`src/rtl/store_buffer_if.sv`:
```
// Store buffer bus bundle: MEM-stage request side, data_mem_ctrl command side,
// and buffer status. The slave modport is the store buffer; the master modport
// is the pipeline plus memory controller that surround it.
//
// Handshake semantics (both sides):
//   Request side: a load or store is presented by holding req_read/req_write
//   high. It is taken on the rising edge where req_stall is low. While
//   req_stall is high, every req_* input must stay stable.
//   Command side: an op is presented by holding ctrl_read/ctrl_write high. It
//   completes on the rising edge where ctrl_stall is low. Until then,
//   ctrl_address and ctrl_write_data stay stable.
interface store_buffer_if #(
  parameter int DEPTH = 4
);
  logic                     req_read;
  logic                     req_write;
  logic [31:0]              req_address;
  logic [31:0]              req_write_data;
  logic                     flush;
  logic [31:0]              req_read_data;
  logic                     req_stall;
  logic                     ctrl_read;
  logic                     ctrl_write;
  logic [31:0]              ctrl_address;
  logic [31:0]              ctrl_write_data;
  logic [31:0]              ctrl_read_data;
  logic                     ctrl_stall;
  logic [$clog2(DEPTH):0]   sb_count;
  logic                     sb_empty;

  modport slave (
    input  req_read, req_write, req_address, req_write_data, flush,
    input  ctrl_read_data, ctrl_stall,
    output req_read_data, req_stall,
    output ctrl_read, ctrl_write, ctrl_address, ctrl_write_data,
    output sb_count, sb_empty
  );

  modport master (
    output req_read, req_write, req_address, req_write_data, flush,
    output ctrl_read_data, ctrl_stall,
    input  req_read_data, req_stall,
    input  ctrl_read, ctrl_write, ctrl_address, ctrl_write_data,
    input  sb_count, sb_empty
  );
endinterface

```
`src/rtl/store_buffer.sv`:
```
// Word-granular store buffer. Stores are posted into a circular FIFO and drained
// to data_mem_ctrl in order. Loads are forwarded from the youngest matching
// entry, or else sent downstream as a read that shares the single port with
// drains. The FSM state is exported on dbg_state_o.
module store_buffer #(
  parameter int DEPTH = 4
) (
  input  logic            clock,
  input  logic            reset,
  store_buffer_if.slave   bus,
  output logic [1:0]      dbg_state_o
);
  localparam int AW = $clog2(DEPTH);
  localparam int CW = AW + 1;

  typedef enum logic [1:0] {
    ST_IDLE  = 2'd0,
    ST_LOAD  = 2'd1,
    ST_DRAIN = 2'd2
  } state_t;

  state_t          state_q;
  logic [29:0]     load_addr_q;

  logic [29:0]     addr_mem [DEPTH];
  logic [31:0]     data_mem [DEPTH];
  logic [AW-1:0]   head_q, head_d;
  logic [AW-1:0]   tail_q, tail_d;
  logic [CW-1:0]   count_q, count_d;

  logic            full, nonempty;
  logic            load_req, load_miss;
  logic            hit;
  logic [31:0]     hit_data;
  logic [AW-1:0]   idx;
  logic            op_read, op_write, op_done;
  logic [31:0]     op_addr, op_wdata;
  logic            stall, push, pop;
  logic            unused_addr_bits;

  assign unused_addr_bits = ^bus.req_address[1:0];

  assign full      = (count_q == CW'(DEPTH));
  assign nonempty  = (count_q != '0);
  // A simultaneous read and write is treated as a store.
  assign load_req  = bus.req_read && !bus.req_write;
  assign load_miss = load_req && !hit;

  // Associative search oldest-to-youngest so the youngest match wins.
  always_comb begin
    hit      = 1'b0;
    hit_data = '0;
    idx      = '0;
    for (int i = 0; i < DEPTH; i++) begin
      idx = head_q + AW'(i);
      if ((CW'(i) < count_q) && (addr_mem[idx] == bus.req_address[31:2])) begin
        hit      = 1'b1;
        hit_data = data_mem[idx];
      end
    end
  end

  // Downstream op selection; IDLE arbitrates and issues in the same cycle.
  always_comb begin
    op_read  = 1'b0;
    op_write = 1'b0;
    op_addr  = '0;
    op_wdata = '0;
    if (reset) begin
      case (state_q)
        ST_IDLE: begin
          if (nonempty && (full || bus.flush)) op_write = 1'b1;
          else if (load_miss)                   op_read  = 1'b1;
          else if (nonempty)                    op_write = 1'b1;
        end
        ST_LOAD:  op_read  = 1'b1;
        ST_DRAIN: op_write = 1'b1;
        default:  ;
      endcase
    end
    if (op_write) begin
      op_addr  = {addr_mem[head_q], 2'b00};
      op_wdata = data_mem[head_q];
    end else if (op_read) begin
      op_addr  = (state_q == ST_LOAD) ? {load_addr_q, 2'b00}
                                      : {bus.req_address[31:2], 2'b00};
    end
  end

  assign op_done = (op_read || op_write) && !bus.ctrl_stall;
  assign pop     = op_write && op_done;

  // Pipeline stall: flush drains first, stores wait for space, misses wait for the read.
  always_comb begin
    stall = 1'b0;
    if (reset) begin
      if (bus.flush && nonempty)  stall = 1'b1;
      else if (bus.req_write)     stall = full;
      else if (bus.req_read)      stall = hit ? 1'b0 : !(op_read && op_done);
    end
  end

  assign push = reset && bus.req_write && !stall;

  // FIFO pointer and occupancy next-state.
  always_comb begin
    head_d  = pop  ? head_q + AW'(1) : head_q;
    tail_d  = push ? tail_q + AW'(1) : tail_q;
    count_d = count_q;
    case ({push, pop})
      2'b10:   count_d = count_q + CW'(1);
      2'b01:   count_d = count_q - CW'(1);
      default: count_d = count_q;
    endcase
  end

  // Pointer and count registers.
  always_ff @(posedge clock or negedge reset) begin
    if (!reset) begin
      head_q  <= '0;
      tail_q  <= '0;
      count_q <= '0;
    end else begin
      head_q  <= head_d;
      tail_q  <= tail_d;
      count_q <= count_d;
    end
  end

  // Entry storage; contents are don't-care until counted as occupied.
  always_ff @(posedge clock) begin
    if (push) begin
      addr_mem[tail_q] <= bus.req_address[31:2];
      data_mem[tail_q] <= bus.req_write_data;
    end
  end

  // Port FSM: leave IDLE only when the issued op did not complete at once.
  always_ff @(posedge clock or negedge reset) begin
    if (!reset) begin
      state_q     <= ST_IDLE;
      load_addr_q <= '0;
    end else begin
      case (state_q)
        ST_IDLE: begin
          if (op_read && !op_done) begin
            state_q     <= ST_LOAD;
            load_addr_q <= bus.req_address[31:2];
          end else if (op_write && !op_done) begin
            state_q <= ST_DRAIN;
          end
        end
        ST_LOAD, ST_DRAIN: begin
          if (op_done) state_q <= ST_IDLE;
        end
        default: state_q <= ST_IDLE;
      endcase
    end
  end

  assign bus.ctrl_read       = op_read;
  assign bus.ctrl_write      = op_write;
  assign bus.ctrl_address    = op_addr;
  assign bus.ctrl_write_data = op_wdata;
  assign bus.req_stall       = stall;
  assign bus.req_read_data   = (reset && load_req) ? (hit ? hit_data : bus.ctrl_read_data) : '0;
  assign bus.sb_count        = count_q;
  assign bus.sb_empty        = (count_q == '0);
  assign dbg_state_o         = state_q;
endmodule

```
`src/flat_wrapper.sv`:
```
// flat-port wrapper written by rule: the top's interface ports become plain ports
module store_buffer_flat 
#(
  parameter int DEPTH = 4
)
  (clock, reset, dbg_state_o, bus_req_read, bus_req_write, bus_req_address, bus_req_write_data, bus_flush, bus_ctrl_read_data, bus_ctrl_stall, bus_req_read_data, bus_req_stall, bus_ctrl_read, bus_ctrl_write, bus_ctrl_address, bus_ctrl_write_data, bus_sb_count, bus_sb_empty);
  store_buffer_if #(.DEPTH(DEPTH)) bus_i ();
  input  logic clock;
  input  logic reset;
  output logic [1:0] dbg_state_o;
  input wire logic [$bits(bus_i.req_read)-1:0] bus_req_read;
  input wire logic [$bits(bus_i.req_write)-1:0] bus_req_write;
  input wire logic [$bits(bus_i.req_address)-1:0] bus_req_address;
  input wire logic [$bits(bus_i.req_write_data)-1:0] bus_req_write_data;
  input wire logic [$bits(bus_i.flush)-1:0] bus_flush;
  input wire logic [$bits(bus_i.ctrl_read_data)-1:0] bus_ctrl_read_data;
  input wire logic [$bits(bus_i.ctrl_stall)-1:0] bus_ctrl_stall;
  output wire logic [$bits(bus_i.req_read_data)-1:0] bus_req_read_data;
  output wire logic [$bits(bus_i.req_stall)-1:0] bus_req_stall;
  output wire logic [$bits(bus_i.ctrl_read)-1:0] bus_ctrl_read;
  output wire logic [$bits(bus_i.ctrl_write)-1:0] bus_ctrl_write;
  output wire logic [$bits(bus_i.ctrl_address)-1:0] bus_ctrl_address;
  output wire logic [$bits(bus_i.ctrl_write_data)-1:0] bus_ctrl_write_data;
  output wire logic [$bits(bus_i.sb_count)-1:0] bus_sb_count;
  output wire logic [$bits(bus_i.sb_empty)-1:0] bus_sb_empty;
  assign bus_i.req_read = bus_req_read;
  assign bus_i.req_write = bus_req_write;
  assign bus_i.req_address = bus_req_address;
  assign bus_i.req_write_data = bus_req_write_data;
  assign bus_i.flush = bus_flush;
  assign bus_i.ctrl_read_data = bus_ctrl_read_data;
  assign bus_i.ctrl_stall = bus_ctrl_stall;
  assign bus_req_read_data = bus_i.req_read_data;
  assign bus_req_stall = bus_i.req_stall;
  assign bus_ctrl_read = bus_i.ctrl_read;
  assign bus_ctrl_write = bus_i.ctrl_write;
  assign bus_ctrl_address = bus_i.ctrl_address;
  assign bus_ctrl_write_data = bus_i.ctrl_write_data;
  assign bus_sb_count = bus_i.sb_count;
  assign bus_sb_empty = bus_i.sb_empty;
  store_buffer #(.DEPTH(DEPTH)) u_core (.clock(clock), .reset(reset), .bus(bus_i), .dbg_state_o(dbg_state_o));
endmodule
```
`config.mk`:
```
export PLATFORM = asap7
export DESIGN_NAME = store_buffer_flat
export DESIGN_NICKNAME = d
export VERILOG_FILES = /design/src/rtl/store_buffer_if.sv /design/src/rtl/store_buffer.sv /design/src/flat_wrapper.sv
export SDC_FILE = /design/constraint.sdc
export NUM_CORES = 1
export LEC_CHECK = 0
export CAP_MARGIN = 25
export CORE_MARGIN = 1
export CORE_UTILIZATION = 55
export CORNER = TC
export CTS_CLUSTER_DIAMETER = 8
export DETAILED_ROUTE_END_ITERATION = 7
export DONT_BUFFER_PORTS = 1
export GPL_TIMING_DRIVEN = 0
export HOLD_SLACK_MARGIN = 2.0
export PLACE_DENSITY = 0.73
export RECOVER_POWER = 100
export SYNTH_ARGS = -nofsm -noshare
export SYNTH_HDL_FRONTEND = slang
export SYNTH_SLANG_ARGS = --single-unit
```
`constraint.sdc`:
```
# times in ps, capacitances in fF
create_clock -name clock -period 820 [get_ports clock]
set_input_delay 41 -clock clock [delete_from_list [all_inputs] [get_ports clock]]
set_output_delay 41 -clock clock [all_outputs]
set_load 2 [all_outputs]
```
==> impl_metrics.ini, run 1 <==
[floorplanning]
io_pins = 207
coreArea_sq_um = 663.5
dieArea_sq_um = 779.0
chipHeight_um = 27.91
initial_core_util_pct = 55.65
rows = 95
die_w_um = 27.91

[synthesis]
ys_seq_elements = 287
yosys-top-cells-count = AO21x1, NOR2x1, NAND2x1
synth_area_sq_um = 369.2
synth_most_common_cell = AO21x1
synth_cell_type_count = 47
ys_seq_area_share_pct = 23.59
syn_inst = 3221
synth_top_area_cell = DFFHQNx1
synthTopCellsByArea = DFFHQNx1, AO21x1, NOR2x1, OA211x2, NAND2x1
ys_async_sr_fraction_pct = 13.59
synth_flop_cell = DFFHQNx1
synth_top_area_share_pct = 19.59
syn_avg_cell_area_sq_um = 0.1146
yosys_warnings = 1

[clock_tree]
cts_tree = done
cts_sinks = 287
clkTransAtPathRegs_ps = 18
clk_latency_ps = 102
clockRootBuffer = BUFx8
cts_resized = 0
clockBufferDepth = 3
numCtsBuffers = 23
htreeDepth = 1

[timing]
fin_tns_setup_ps = 0
worst_pin_slew_ps = 183.9
fin_skew_ps = 11.46
hold_violations = 0
rsz0062_at_grt = false
slew_headroom_pct = 42.52
worst_hold_slack_ps = 5.179
fin_crit_sh_pct = 99.21
finalMaxSlewViolations = 0
post-route-min-period_ps = 813.5
setup_viol = 0
fmax_ghz = 1.229

[grt]
grt_pass1_wl_um = 19140
grt_overflow_total = 0
grt_pass1_vias = 30290
grt_max_degree = 40
grt_usage_pct = 20.68

[final_layout]
syn_to_final_growth_pct = 10.01
instances_no_fill = 3777
finalNetCount = 3624
final_util_pct = 61.23
final_layout_size_suffix_gt1_share_pct = 37.24
antenna_cells = 0

[worst_setup_path]
end_kind = output port
required_ps = 779
worst-setup-path-type = flip-flop to output port
cp.arrival_ps = 773
start_kind = flip-flop
crit_fanout = 10

[routing]
wirelength_um = 13920
drc_errors = 0
first_pass_iters = 5
via_per_inst = 9.223
drt_iter0_markers = 1148
drt-wirelength-per-cell_um = 3.686
antenna_left = 0
dr_total_vias = 34830

[pwr]
powerDensity_nw_per_um2 = 11300
switchingPower_mw = 2.141
power_frac_seq_pct = 23.0
swShare_pct = 46.63
pwr-share-clk_pct = 8.7
intPower_mw = 2.450
comb_power_share_pct = 68.3
p_leak_nw = 328.6
ir_drop_mv = 4.218

[place]
gp_congestion = 0.8187
placed_cells = 3498
dp_hpwl_um = 10490
port_buffers = 0

[job]
maxCapViolations = 0

[hold_path]
hp-class = input pin to flip-flop

[status]
run_status = finished clean
state kept, by name, summed over array words and instances, names as in the netlist:
name                 count
u_core.tail_q            2
u_core.load_addr_q      30
u_core.dbg_state_o       2
u_core.head_q            2
u_core.data_mem        128
u_core.bus.sb_count      3
u_core.addr_mem        120
area by class of cell:
cell class	instances	area [sq um]
multi-input combinational	2453	250.9
inverter	178	7.844
buffer	301	23.24
sequential	287	87.10
tap	238	6.940
clock inverter	14	3.572
timing repair buffer	237	17.36
clock buffer	28	7.480
fill	3613	257.3
tie	41	1.793
critical path, stage by stage (launching register included):
cell and delay, ps:
DFFASRHQNx1 61, BUFx6f 25, BUFx3 34, BUFx2 54, BUFx3 50, OA21x2 38
AO22x1 33, OR5x1 48, OR5x1 45, OR4x1 43, OR5x1 48, BUFx3 32
BUFx2 38, OR3x1 37, AO31x2 22, AOI21x1 16, OA21x2 29
power by group through the flow:
stage	Combinational, mW	Sequential (mW)	Clock, mW
floorplan	2.49	1.03	0
global placement	2.93	1.06	0
detailed placement	2.96	1.06	0
CTS	3.03	1.05	0.399
global route	3.17	1.07	0.413
finish	3.14	1.06	0.401
per-layer routing:
layer / GRT usage, % / wire (um)
M5: 9.718 / 1132
M6: 0.1608 / 79
M7: 0.7020 / 57
M4: 9.352 / 2473
M2: 39.85 / 3704
M3: 41.95 / 6474
stage by stage:
step / cell area, sq um / power (mW) / setup slack [ps]
2_1_floorplan: 370.9 / 3.520 / 252.8
3_3_place_gp: 377.9 / 3.990 / 102.5
6_report: 406.2 / 4.592 / 6.490
4_1_cts: 405.9 / 4.482 / 5.981
3_5_place_dp: 377.9 / 4.020 / 96.78
5_1_grt: 406.2 / 4.647 / 5.115
path summary, 6_finish.rpt:
kind / from / endpoint / slack [ps] / cells after the start
max: u_core.head_q[0] / bus_req_read_data[27] / 6 / 16
min: bus_req_address[15] / u_core.addr_mem[1][13] / 5 / 3
max reg2reg: u_core.head_q[0] / u_core.dbg_state_o[1] / 134 / 15
min reg2reg: u_core.data_mem[0][9] / u_core.data_mem[0][9] / 72 / 2
max in group asynchronous: reset / u_core.head_q[1] / 756 / 3
min in group asynchronous: reset / u_core.load_addr_q[16] / 12 / 3
cell usage in the layout, fill, tap and decap left out, drive strengths merged, types with 77 or more instances in the layout:
cell type / netlist / layout
AND2: 200 / 200
XNOR2: 83 / 83
INV: 178 / 184
OA21: 154 / 154
NAND2: 257 / 257
BUF: 301 / 566
OAI21: 77 / 77
AO21: 485 / 485
DFFHQN: 248 / 248
OR3: 90 / 90
NOR2: 406 / 406
OA211: 215 / 215
kinds of logic (layout without fill, tap and decap cells):
kind of cell,Yosys count,after routing,synth area share (%)
xor gates and xnor gates,83,83,3.609
other,2,41,0.02369
buffers and inverters,479,758,8.442
DFF,287,287,23.59
AOI/OAI and AO/OA,1159,1159,34.20
and+or+nand+nor,1211,1211,30.14
what timing repair did:
action / in CTS / in global routing
hold buffers: 232 / 3
setup buffers: 1 / 1
pin swaps: 0 / 0
setup endpoints to repair: 29 / 19
endpoints found under the hold margin: 296 / 7
Note: power is estimated with default switching activity, not from simulation.
==> run 2, diff against run 1 <==
==> constraint.sdc (replaced) <==
# times in ps, capacitances in fF
create_clock -name clock -period 840 [get_ports clock]
set_input_delay 42 -clock clock [delete_from_list [all_inputs] [get_ports clock]]
set_output_delay 42 -clock clock [all_outputs]
set_load 2 [all_outputs]
==> run 2 against run 1 <==
Power fell by 2.4%. First-iteration DRC count is 3.0% lower. Worst setup slack got worse by 2.2 ps. Sequential share of layout area about the same. Non-clock buffer count decreased by 1. Sequential power barely moved. Routed wire length decreased by 0.52%. Critical path type unchanged.
==> impl_metrics.ini, run 2 (synthesis results as in run 1) <==
[status]
run_status = finished clean

[timing]
fmax_ghz = 1.197
fin_tns_setup_ps = 0
fin_crit_sh_pct = 99.49
finalMaxSlewViolations = 0
slew_headroom_pct = 41.32
hold_violations = 0
setup_viol = 0
worst_pin_slew_ps = 187.8
rsz0062_at_grt = false
post-route-min-period_ps = 835.7
fin_skew_ps = 12.03

[final_layout]
register_area_sq_um = 87.10
final_common_cell = BUFx2
stdcell_area_sq_um = 406.0
syn_to_final_growth_pct = 9.966
final_layout_size_suffix_gt1_share_pct = 37.22
largest_register_ffs = 128
largestRegisters = u_core.data_mem x128, u_core.addr_mem x120, u_core.load_addr_q x30
num-fill-cells = 3599
antenna_cells = 0
final_cell_mix = BUFx2, AO21x1, NOR2x1
regMostFlops = u_core.data_mem
multi_input_area_sq_um = 250.9
instances_no_fill = 3776
final_util_pct = 61.20
finalNetCount = 3623

[worst_setup_path]
crit_fanout = 10
end_kind = output port
worst-setup-path-type = flip-flop to output port
start_kind = flip-flop
required_ps = 798
cp.arrival_ps = 794

[clock_tree]
cts_sinks = 287
htreeDepth = 1
cts_resized = 0
clockBufferDepth = 3
clkTransAtPathRegs_ps = 19
numCtsBuffers = 23
cts_tree = done
clockRootBuffer = BUFx8
clk_latency_ps = 103

[place]
gp_congestion = 0.8187
dp_hpwl_um = 10490
dpl_cell_area_sq_um = 377.9
placed_cells = 3498
port_buffers = 0

[routing]
wirelength_um = 13850
via_per_inst = 9.202
drt_iter0_markers = 1114
dr_wl_m3_um = 6403
drt-wirelength-per-cell_um = 3.667
antenna_left = 0
highest_layer = M7
wl_m4_um = 2439
wl_m2_um = 3746
first_pass_iters = 4
drc_errors = 0
dr_total_vias = 34750

[pwr]
power_frac_seq_pct = 23.0
intPower_mw = 2.390
ir_drop_mv = 4.142
pwr-share-clk_pct = 8.7
p_leak_nw = 328.4
swShare_pct = 46.64
switchingPower_mw = 2.089
comb_power_share_pct = 68.2
powerDensity_nw_per_um2 = 11030

[grt]
grt_pass1_wl_um = 19080
grt_pass1_vias = 30250
grt_usage_pct = 20.58
grt_max_degree = 40
grt_overflow_total = 0

[floorplanning]
chipHeight_um = 27.91
coreArea_sq_um = 663.5
rows = 95
die_w_um = 27.91
dieArea_sq_um = 779.0
initial_core_util_pct = 55.65
io_pins = 207

[job]
maxCapViolations = 0

[hold_path]
hp-class = input pin to flip-flop
-- run 2: changes by cell type in the layout (fill, tap and decap cells not counted) --
cell and delta:
BUFx5 -1, BUFx3 +1, BUFx6f -1
-- run 2: per-layer routing --
layer	vias up	GRT usage, %
M6	16	0.1769
M1	11820	-
M7	-	0.6947
M3	3960	41.60
M4	906	9.427
M5	84	9.599
M2	17960	39.80
-- run 2: power by group through the flow --
stage / logic (mW) / clock network [mW] / registers, mW
6_report: 3.06 / 0.391 / 1.03
4_1_cts: 2.96 / 0.390 / 1.03
2_1_floorplan: 2.43 / 0 / 1.00
3_3_place_gp: 2.86 / 0 / 1.04
5_1_grt: 3.09 / 0.403 / 1.04
3_5_place_dp: 2.89 / 0 / 1.04
-- run 2: per-stage QoR --
stage / setup WS [ps] / power (mW) / hold slack, ps
2_1_floorplan: 271.8 / 3.436 / 20.84
3_3_place_gp: 121.5 / 3.895 / 21.61
3_5_place_dp: 115.8 / 3.925 / 21.48
4_1_cts: 3.365 / 4.373 / 2.004
5_1_grt: 3.682 / 4.533 / 2.348
6_report: 4.293 / 4.480 / 5.869
-- run 2: timing repair --
action,CTS,global route
setup buffers,0,2
setup endpoints to repair,0,38
hold buffers,225,9
endpoints found under the hold margin,296,15
-- run 2: critical path: stages, from the launching register on --
cell and delay, ps:
DFFASRHQNx1 90, BUFx3 49, BUFx2 53, OA211x2 48, AO21x1 32, OR4x1 44
OR4x1 41, OR4x1 46, OR5x1 80, AND4x2 42, OR2x2 27, BUFx6f 24
INVx2 14, BUFx6f 22, BUFx6f 22, AO32x1 35
-- run 2: area by class of cell --
class                      count  area share, %
sequential                   287          21.45
multi-input combinational   2453          61.79
clock inverter                14         0.8797
tap                          238          1.709
buffer                       301          5.713
timing repair buffer         236          4.244
clock buffer                  28          1.842
inverter                     178          1.932
tie                           41         0.4417
-- run 2: final timing paths --
check	from	to	slack [ps]	cells past startpoint
setup reg to reg	u_core.head_q[0]	u_core.dbg_state_o[0]	132	14
setup / recovery	u_core.head_q[0]	bus_ctrl_address[5]	4	15
max in group asynchronous	reset	u_core.head_q[1]	772	3
hold reg to reg	u_core.data_mem[0][9]	u_core.data_mem[0][9]	73	2
min in group asynchronous	reset	u_core.load_addr_q[16]	14	3
hold / removal	bus_req_write_data[23]	u_core.data_mem[0][23]	6	4
==> run 3, diff against run 2 <==
==> constraint.sdc (replaced) <==
# times in ps, capacitances in fF
create_clock -name clock -period 840 [get_ports clock]
set_input_delay 168 -clock clock [delete_from_list [all_inputs] [get_ports clock]]
set_output_delay 168 -clock clock [all_outputs]
set_load 2 [all_outputs]
==> run 3 against run 2 <==
Design area shrank 0.94%. Largest cell class unchanged. Worst hold slack better by 36 ps. Clock skew is 0.82 ps lower. Power is 2.4% higher. Sequential power about the same. Critical endpoint is now bus_ctrl_address[10]. The flow now finishes with violations (negative setup slack).
==> impl_metrics.ini, run 3 (synthesis results as in run 1) <==
[routing]
drt-wirelength-per-cell_um = 3.813
wirelength_um = 13720
via_per_inst = 9.528
dr_wl_m3_um = 6278
first_pass_iters = 8
dr_total_vias = 34270
drc_errors = 0
drt_iter0_markers = 1154
wl_m2_um = 3684
wl_m4_um = 2453
highest_layer = M7
antenna_left = 0

[status]
failed_checks = negative setup slack
run_status = finished with violations

[grt]
grt_pass1_wl_um = 18620
grt_max_degree = 45
grt_pass1_vias = 29110
grt_usage_pct = 20.15
grt_overflow_total = 0

[place]
placed_cells = 3498
dp_hpwl_um = 10490
gp_congestion = 0.8187
dp_worst_setup_slack_ps = -19.07
port_buffers = 0

[final_layout]
largest_register_ffs = 128
instances_no_fill = 3597
antenna_cells = 0
syn_to_final_growth_pct = 8.928
largestRegisters = u_core.data_mem x128, u_core.addr_mem x120, u_core.load_addr_q x30
final_common_cell = AO21x1
final_cell_mix = AO21x1, NOR2x1, NAND2x1
regMostFlops = u_core.data_mem
final_layout_size_suffix_gt1_share_pct = 34.59
finalNetCount = 3444

[clock_tree]
cts_sinks = 287
clk_latency_ps = 103
clockBufferDepth = 3
numCtsBuffers = 23
cts_tree = done
clockRootBuffer = BUFx8
htreeDepth = 1
clkTransAtPathRegs_ps = 21
ctsHoldBuffers = 0

[worst_setup_path]
crit_cells = 16
crit_family = simple AND/OR/NAND/NOR gates
cp.arrival_ps = 682
rr_worst_depth = 15
ff2ff_setup_slack_ps = 219
slowest_delay_ps = 61
path_cells = BUFx6f, BUFx6f, BUFx6f, BUFx2, OA211x2, OAI21x1, AND4x1, AND5x1, AND4x1, AOI221x1, AND4x2, BUFx3, OR2x6, NAND2x2, INVx3, AO32x1
reg2reg_to = u_core.load_addr_q[25]
slowest_stage = DFFASRHQNx1
start_kind = flip-flop
required_ps = 672
end_kind = output port
path_buf_inv = 6
crit_fanout = 10
cp_common_cell = BUFx6f
worst-setup-path-type = flip-flop to output port
timing.rr.start = u_core.head_q[0]

[timing]
rsz0062_at_grt = true
worst_pin_slew_ps = 97.26
setup_viol = 30
hold_violations = 0
fin_tns_setup_ps = -107.8
worst_hold_slack_ps = 42.06
fmax_ghz = 1.176
post-route-min-period_ps = 850.4
setup_ws_ps = -10.39
finalMaxSlewViolations = 0
fin_skew_ps = 11.21
fin_crit_sh_pct = 101.2
slew_headroom_pct = 69.61

[floorplanning]
die_w_um = 27.91
initial_core_util_pct = 55.65
coreArea_sq_um = 663.5
rows = 95
io_pins = 207
chipHeight_um = 27.91
dieArea_sq_um = 779.0

[pwr]
p_leak_nw = 336.3
pwr-share-clk_pct = 8.5
intPower_mw = 2.474
switchingPower_mw = 2.111
power_mw = 4.586
comb_power_share_pct = 69.0
swShare_pct = 46.04
power_frac_seq_pct = 22.5
powerDensity_nw_per_um2 = 11400
ir_drop_mv = 3.945

[hold_path]
hp-class = input pin to async pin

[job]
maxCapViolations = 0
==> run 3: changes by cell type in the layout (fill, tap and decap cells not counted), moves of 10 or more <==
cell	before	now
BUFx2	496	212
BUFx6f	7	45
BUFx4f	5	15
AO21x1	485	473
BUFx12f	0	24
AO21x2	0	12
BUFx3	29	62
==> run 3: repair_timing <==
item,4_1_cts,5_1_grt
setup buffers,22,33
setup endpoints to repair,97,79
pin swaps,19,37
gates resized for setup,161,51
cloned,2,5
==> run 3: power groups by stage <==
stage,Clock [mW],Combinational [mW],Sequential (mW)
final,0.390,3.17,1.03
after detailed placement,0,2.89,1.04
after floorplan,0,2.43,1.00
after CTS,0.390,3.00,1.03
after global routing,0.403,3.19,1.04
after global placement,0,2.86,1.04
==> run 3: metal layers <==
metal  vias to the layer above  track usage (%)
M7                           -           0.4776
M6                          15           0.1608
M5                          93            10.21
M4                         888            9.083
M3                        3941            40.18
M2                       17870            39.15
M1                       11460                -
==> run 3: area by class of cell <==
class	count	area, sq um
fillers	3507	261.3
multi-input cells	2453	251.8
flip-flops and latches	287	87.10
plain buffers	296	29.23
inverters	178	7.932
clock buffers	28	7.480
well taps	238	6.940
repair buffers	62	6.371
clock inverters	14	3.572
tie cells	41	1.793
==> run 3: worst max-delay path by stage <==
| stage | startpoint | endpoint | slack, ps |
|---|---|---|---|
| 6_report | u_core.head_q[0] | bus_ctrl_address[10] | -10 |
| 3_3_place_gp | bus_req_address[10] | bus_ctrl_address[30] | -18 |
| 2_1_floorplan | bus_req_address[10] | bus_ctrl_address[19] | 68 |
| 3_5_place_dp | bus_req_address[10] | bus_ctrl_address[5] | -19 |
| 4_1_cts | u_core.head_q[1] | bus_req_read_data[18] | 0.06 |
| 5_1_grt | u_core.head_q[0] | bus_req_read_data[0] | -12 |
==> run 3: metrics by stage <==
step	utilization [%]	cell area (sq um)
finish	60.62	402.2
global route	60.62	402.2
CTS	59.85	397.1
detailed placement	56.96	377.9
global placement	56.96	377.9
floorplan	-	370.9
